`src/rtl/ps2_pkg.sv`:
```
// Shared types and constants for the PS/2 keyboard receiver.
// E0-prefixed key decoding is enabled by defining PS2_EXT_KEYS_EN.
package ps2_pkg;

  typedef enum logic [1:0] {
    IDLE   = 2'd0,
    DATA   = 2'd1,
    PARITY = 2'd2,
    STOP   = 2'd3
  } ps2_state_t;

  localparam logic [7:0] PS2_EXT    = 8'hE0;
  localparam logic [7:0] PS2_BRK    = 8'hF0;
  localparam logic [7:0] PS2_LSHIFT = 8'h12;
  localparam logic [7:0] PS2_RSHIFT = 8'h59;

  localparam logic [15:0] HK_NEWLINE   = 16'd128;
  localparam logic [15:0] HK_BACKSPACE = 16'd129;
  localparam logic [15:0] HK_LEFT      = 16'd130;
  localparam logic [15:0] HK_UP        = 16'd131;
  localparam logic [15:0] HK_RIGHT     = 16'd132;
  localparam logic [15:0] HK_DOWN      = 16'd133;
  localparam logic [15:0] HK_HOME      = 16'd134;
  localparam logic [15:0] HK_END       = 16'd135;
  localparam logic [15:0] HK_PGUP      = 16'd136;
  localparam logic [15:0] HK_PGDN      = 16'd137;
  localparam logic [15:0] HK_INSERT    = 16'd138;
  localparam logic [15:0] HK_DELETE    = 16'd139;
  localparam logic [15:0] HK_ESC       = 16'd140;
  localparam logic [15:0] HK_F1        = 16'd141;
  localparam logic [15:0] HK_F12       = 16'd152;

endpackage

```
`src/rtl/ps2_keymap.sv`:
```
// Combinational scan-code set 2 to Hack key-code lookup.
// E0-prefixed codes map only when PS2_EXT_KEYS_EN is defined.
module ps2_keymap
  import ps2_pkg::*;
(
  input  logic [7:0]  code,
  input  logic        ext,
  input  logic        shift,
  output logic [15:0] value,
  output logic        mapped
);

  always_comb begin
    value  = '0;
    mapped = 1'b0;
    if (ext) begin
`ifdef PS2_EXT_KEYS_EN
      mapped = 1'b1;
      case (code)
        8'h6B:   value = HK_LEFT;
        8'h75:   value = HK_UP;
        8'h74:   value = HK_RIGHT;
        8'h72:   value = HK_DOWN;
        8'h6C:   value = HK_HOME;
        8'h69:   value = HK_END;
        8'h7D:   value = HK_PGUP;
        8'h7A:   value = HK_PGDN;
        8'h70:   value = HK_INSERT;
        8'h71:   value = HK_DELETE;
        default: mapped = 1'b0;
      endcase
`endif
    end else begin
      mapped = 1'b1;
      case (code)
        8'h1C: value = 16'd65;  8'h32: value = 16'd66;  8'h21: value = 16'd67;
        8'h23: value = 16'd68;  8'h24: value = 16'd69;  8'h2B: value = 16'd70;
        8'h34: value = 16'd71;  8'h33: value = 16'd72;  8'h43: value = 16'd73;
        8'h3B: value = 16'd74;  8'h42: value = 16'd75;  8'h4B: value = 16'd76;
        8'h3A: value = 16'd77;  8'h31: value = 16'd78;  8'h44: value = 16'd79;
        8'h4D: value = 16'd80;  8'h15: value = 16'd81;  8'h2D: value = 16'd82;
        8'h1B: value = 16'd83;  8'h2C: value = 16'd84;  8'h3C: value = 16'd85;
        8'h2A: value = 16'd86;  8'h1D: value = 16'd87;  8'h22: value = 16'd88;
        8'h35: value = 16'd89;  8'h1A: value = 16'd90;
        // Digit row: shifted values follow the US layout symbols.
        8'h16: value = shift ? 16'd33 : 16'd49;
        8'h1E: value = shift ? 16'd64 : 16'd50;
        8'h26: value = shift ? 16'd35 : 16'd51;
        8'h25: value = shift ? 16'd36 : 16'd52;
        8'h2E: value = shift ? 16'd37 : 16'd53;
        8'h36: value = shift ? 16'd94 : 16'd54;
        8'h3D: value = shift ? 16'd38 : 16'd55;
        8'h3E: value = shift ? 16'd42 : 16'd56;
        8'h46: value = shift ? 16'd40 : 16'd57;
        8'h45: value = shift ? 16'd41 : 16'd48;
        8'h29: value = 16'd32;
        8'h5A: value = HK_NEWLINE;
        8'h66: value = HK_BACKSPACE;
        8'h76: value = HK_ESC;
        8'h05: value = HK_F1;
        8'h06: value = 16'd142;
        8'h04: value = 16'd143;
        8'h0C: value = 16'd144;
        8'h03: value = 16'd145;
        8'h0B: value = 16'd146;
        8'h83: value = 16'd147;
        8'h0A: value = 16'd148;
        8'h01: value = 16'd149;
        8'h09: value = 16'd150;
        8'h78: value = 16'd151;
        8'h07: value = HK_F12;
        default: mapped = 1'b0;
      endcase
    end
  end

endmodule

```
`src/rtl/ps2_keyboard.sv`:
```
// PS/2 device-to-host receiver and make/break decoder producing the Hack KBD word.
// Define PS2_EXT_KEYS_EN to decode E0-prefixed navigation keys.
module ps2_keyboard
  import ps2_pkg::*;
#(
  parameter int CLK_HZ     = 50_000_000,
  parameter int TIMEOUT_US = 2000
) (
  input  logic        clk,
  input  logic        reset_n,
  input  logic        ps2_clk,
  input  logic        ps2_dat,
  output logic [15:0] key,
  output logic [7:0]  scan_code,
  output logic        scan_valid,
  output logic        frame_err
);

  localparam int TIMEOUT_CYCLES = (CLK_HZ / 1_000_000) * TIMEOUT_US;
  localparam int TW = $clog2(TIMEOUT_CYCLES + 1);
  localparam logic [TW-1:0] TIMEOUT_LAST = TW'(TIMEOUT_CYCLES - 1);

  logic [1:0]  clk_sync;
  logic [1:0]  dat_sync;
  logic        clk_prev;
  logic        fall;
  logic        dat;

  ps2_state_t  state;
  logic [2:0]  bit_cnt;
  logic [7:0]  shift_reg;
  logic        parity_bit;
  logic [TW-1:0] timer;

  logic        ext;
  logic        brk;
  logic        shift;
  logic [15:0] map_value;
  logic        map_hit;

  // Sync flops reset high so the idle-high bus shows no edge after reset.
  always_ff @(posedge clk or negedge reset_n) begin
    if (!reset_n) begin
      clk_sync <= 2'b11;
      dat_sync <= 2'b11;
      clk_prev <= 1'b1;
    end else begin
      clk_sync <= {clk_sync[0], ps2_clk};
      dat_sync <= {dat_sync[0], ps2_dat};
      clk_prev <= clk_sync[1];
    end
  end

  assign fall = clk_prev & ~clk_sync[1];
  assign dat  = dat_sync[1];

  always_ff @(posedge clk or negedge reset_n) begin
    if (!reset_n) begin
      state      <= IDLE;
      bit_cnt    <= '0;
      shift_reg  <= '0;
      parity_bit <= 1'b0;
      timer      <= '0;
      scan_code  <= '0;
      scan_valid <= 1'b0;
      frame_err  <= 1'b0;
    end else begin
      scan_valid <= 1'b0;
      frame_err  <= 1'b0;
      if (fall) begin
        // An edge always beats a simultaneous timeout and reloads the timer.
        timer <= '0;
        case (state)
          IDLE: begin
            if (!dat) begin
              state   <= DATA;
              bit_cnt <= '0;
            end
          end
          DATA: begin
            shift_reg <= {dat, shift_reg[7:1]};
            bit_cnt   <= bit_cnt + 3'd1;
            if (bit_cnt == 3'd7) state <= PARITY;
          end
          PARITY: begin
            parity_bit <= dat;
            state      <= STOP;
          end
          STOP: begin
            if (dat && (^{shift_reg, parity_bit})) begin
              scan_code  <= shift_reg;
              scan_valid <= 1'b1;
            end else begin
              frame_err <= 1'b1;
            end
            state <= IDLE;
          end
          default: state <= IDLE;
        endcase
      end else if (state != IDLE) begin
        if (timer == TIMEOUT_LAST) begin
          frame_err <= 1'b1;
          state     <= IDLE;
          bit_cnt   <= '0;
          timer     <= '0;
        end else begin
          timer <= timer + 1'b1;
        end
      end else begin
        timer <= '0;
      end
    end
  end

  ps2_keymap u_keymap (
    .code   (scan_code),
    .ext    (ext),
    .shift  (shift),
    .value  (map_value),
    .mapped (map_hit)
  );

  always_ff @(posedge clk or negedge reset_n) begin
    if (!reset_n) begin
      ext   <= 1'b0;
      brk   <= 1'b0;
      shift <= 1'b0;
      key   <= '0;
    end else if (scan_valid) begin
      if (scan_code == PS2_EXT) begin
        ext <= 1'b1;
      end else if (scan_code == PS2_BRK) begin
        brk <= 1'b1;
      end else begin
        ext <= 1'b0;
        brk <= 1'b0;
        if (!ext && (scan_code == PS2_LSHIFT || scan_code == PS2_RSHIFT)) begin
          shift <= ~brk;
        end else if (map_hit) begin
          // A break clears key only if it releases the key being reported.
          if (!brk) key <= map_value;
          else if (key == map_value) key <= '0;
        end
      end
    end
  end

endmodule
```
`config.mk`:
```
export PLATFORM = ihp-sg13g2
export DESIGN_NAME = ps2_keyboard
export DESIGN_NICKNAME = d
export VERILOG_FILES = /design/src/rtl/ps2_pkg.sv /design/src/rtl/ps2_keymap.sv /design/src/rtl/ps2_keyboard.sv
export SDC_FILE = /design/constraint.sdc
export NUM_CORES = 1
export LEC_CHECK = 0
export ABC_CLOCK_PERIOD_IN_PS = 2020
export BUFFER_PORTS_ARGS = -buffer_cell sg13g2_buf_2
export CAP_MARGIN = 20
export CORE_MARGIN = 17
export CORE_UTILIZATION = 56
export CTS_CLUSTER_SIZE = 4
export DETAILED_ROUTE_END_ITERATION = 10
export GPL_ROUTABILITY_DRIVEN = 0
export HOLD_SLACK_MARGIN = 0.12
export PLACE_DENSITY_LB_ADDON = 0.12
export REMOVE_ABC_BUFFERS = 1
export SYNTH_ARGS = -nofsm -noshare
export SYNTH_HDL_FRONTEND = slang
export SYNTH_SLANG_ARGS = --single-unit
```
`constraint.sdc`:
```
create_clock -name clk -period 2.02 [get_ports clk]
set_clock_uncertainty 0.05 [all_clocks]
set_input_delay 0.202 -clock clk [delete_from_list [all_inputs] [get_ports clk]]
set_output_delay 0.202 -clock clk [all_outputs]
set_load 0.005 [all_outputs]
```
==> summary.md <==
| Metric | Value |
|---|---|
| Outcome | complete, but fails checks |
| Violated checks | fanout limit |
| Antenna Violating Nets Remaining | 0 |
| Synth Register Bits | 57 |
| Die Wd | ~150 µm |
| RSZ-0062 raised after global routing | no |
| First-pass GRT wire length | 25.3 mm |
| VDD IR max | 4.74 mV |
| Largest net degree at the start of global routing | 17 |
| Die ar. | 23500 µm² |
| Num tapcells | 0 |
| Sw frac | 0.191 |
| WL/cell | 25.2 µm |
| Synth Flop Type | dfrbpq_1 |
| Synthesis Warnings | 1 |
| Clock share of power | 0.316 |
| Max FFs per register | 17 |
| Initial antenna violation count | 0 |
| Sequential share of the synthesized area | 0.351 |
| CP Capture Type | flop |
| Register share of total power | 0.584 |
| Setup WS pre-CTS | -0.0269 ns |
| Top Ports | 30 |
| Remaining DRCs | 0 |
| Max-Cap Viols | 0 |
| Worst min-delay path category | reg2reg |
| Mapped cell area | ~8000 µm² |
| FMAX | 0.532 GHz |
| Post-detail-place hpwl | 12.0 mm |
| Core Rows | 31 |
| Leak | 0.369 µW |
| Pint | 2410 µW |
| Max_slew headroom | 0.876 |
| Fin. max-slew vios | 0 |
| Syn_area_per_cell | between 15 and 20 µm² |
| Commonest cells in the netlist | nor2_1 (66), dfrbpq_1 (57), o21ai_1 (39) |
| Area contributors post-synth | dfrbpq_1 (35%), nor2_1 (6.0%), buf_8 (4.4%), o21ai_1 (4.4%), mux2_1 (4.1%) |
| Port Buf Inserts | 21 |
| Syn Inst Count | 530 |
| Num Clock Sinks | 57 |
| Final min period | 1.88 ns |
| Gr usage total | 0.0922 |
| Area after DPL | 8090 µm² |
| Critical path arrival | 2.04 ns |
| Cell with the most instances after synthesis | nor2_1 |
| Final period util | 0.931 |
| Final Instance Area | just under 9000 µm² |
| # setup viols final | 0 |
| Clk buf depth | 2 |
| H-tree Lvls | 4 |
| Clock latency on the worst-skew pair | 0.32 ns |
| CTS tree | built |
| Yosys cell types | 40 |
| Layout area overhead | 9.66% |
| Worst path required time | 2.18 ns |
| Starting DRT DRC Count | 251 |
| Final Worst Setup Slack | ~0.14 ns |
| Vias in the first global route | 4014 |
| Final Hold Viols | 0 |
| WL final | 15.7 mm |
| Core Area | between 10000 and 15000 µm² |
| Setup CP Type | reg2reg |
| Util after Layout | 0.629 |
| Clock buffer count from CTS | 17 |
| Die Height | between 150 and 200 µm |
| Clock slew seen by the registers of the worst setup and hold paths | around 0.03 ns |
| Critical path fanouts, max | 8 |
| Area leader, netlist | dfrbpq_1 |
| Starting Density | 0.573 |
| Global route overflow | 0 |
| Antenna cells | 0 |
| Via Count | 4105 |
| 1st-pass router iterations | 4 |
| Startpoint Class | flop |
| Max-fanout violation count | 1 |
| P_sw | 569 µW |
| Worst-margin pin slew | ~0.31 ns |
| Comb power frac | 0.100 |
| Root Buffer | buf_4 |
| Final nets | 622 |
| Setup tns final | 0 ns |
| Pwr dens | 341 nW/µm² |
| Share of cells above drive strength 1 | 0.161 |
| DR vias/cell | 6.59 |
| Yosys top cell area share | 0.351 |
metrics by stage:
step,hold slack (ns),instances,total power [µW]
floorplan,0.134,484,1930
global placement,0.134,583,2020
detailed placement,0.138,583,2040
CTS,0.147,610,2980
global route,0.149,623,3090
finish,0.145,623,2980
critical path: stages (launching register included):
cell,delay (ns)
dfrbpq_2,0.23
or2_2,0.18
buf_8,0.12
buf_1,0.09
nor4_1,0.05
o21ai_1,0.18
nand4_1,0.12
or4_1,0.22
or3_1,0.16
nand3_1,0.05
nand4_1,0.09
buf_2,0.13
and3_1,0.08
cell usage in the layout (no fill, tap or decap), drive strengths merged, types with 20 or more instances in the layout:
cell type / synthesis / final
nor2: 71 / 71
nand2: 31 / 31
o21ai: 39 / 39
nand3: 20 / 20
nor3: 22 / 22
nor4: 22 / 22
dfrbpq: 57 / 57
nand2b: 26 / 26
buf: 53 / 129
power groups by stage:
| stage | combinational, µW | sequential [µW] | clock, µW |
|---|---|---|---|
| detailed placement | 286 | 1750 | 0 |
| global route | 330 | 1750 | 1010 |
| finish | 297 | 1740 | 940 |
| CTS | 293 | 1740 | 951 |
| floorplan | 200 | 1730 | 0 |
| global placement | 277 | 1740 | 0 |
per-layer routing:
| metal | wire, µm | up-vias | track usage |
|---|---|---|---|
| Metal1 | - | 2049 | - |
| Metal2 | 8170 | 1881 | 0.242 |
| Metal3 | 6570 | 175 | 0.136 |
| Metal4 | 957 | 0 | 0.00330 |
| Metal5 | 0 | - | 0 |
area by class of cell:
cell class,instances,area [µm²]
Clock inverter,7,38.1
Multi-Input combinational cell,407,4300
Tie cell,8,58.1
Sequential cell,57,2810
Fill cell,748,5160
Timing Repair Buffer,115,1070
Inverter,12,67.1
Clock buffer,17,392
cells by family (layout without fill, tap and decap cells):
family	Yosys count	after routing	share of synthesized area
AOI/OAI and AO/OA	77	77	0.0966
xor gates and xnor gates	32	32	0.0583
buffers and inverters	65	151	0.112
DFF	57	57	0.351
muxes	19	19	0.0458
other	1	8	0.000911
and+or+nand+nor	279	279	0.336
path summary, 6_finish.rpt:
| kind | from | end | slack (ns) | cells after the start |
|---|---|---|---|---|
| min in group asynchronous | reset_n | timer[1] | 0.41 | 2 |
| worst min-delay path | clk_sync[0] | clk_sync[1] | 0.15 | 0 |
| max in group asynchronous | reset_n | key[1] | 0.97 | 5 |
| worst max register to register | scan_code[7] | key[3] | 0.14 | 12 |
| worst min register to register | clk_sync[0] | clk_sync[1] | 0.15 | 0 |
| worst max-delay path | scan_code[7] | key[3] | 0.14 | 12 |
what timing repair did:
item,4_1_cts,5_1_grt
endpoints found under the setup margin,8,8
hold buffers,3,0
pin swaps,1,7
endpoints found under the hold margin,6,0
setup buffers,0,13
gates resized for setup,2,22
(Power assumes the default switching activity.)
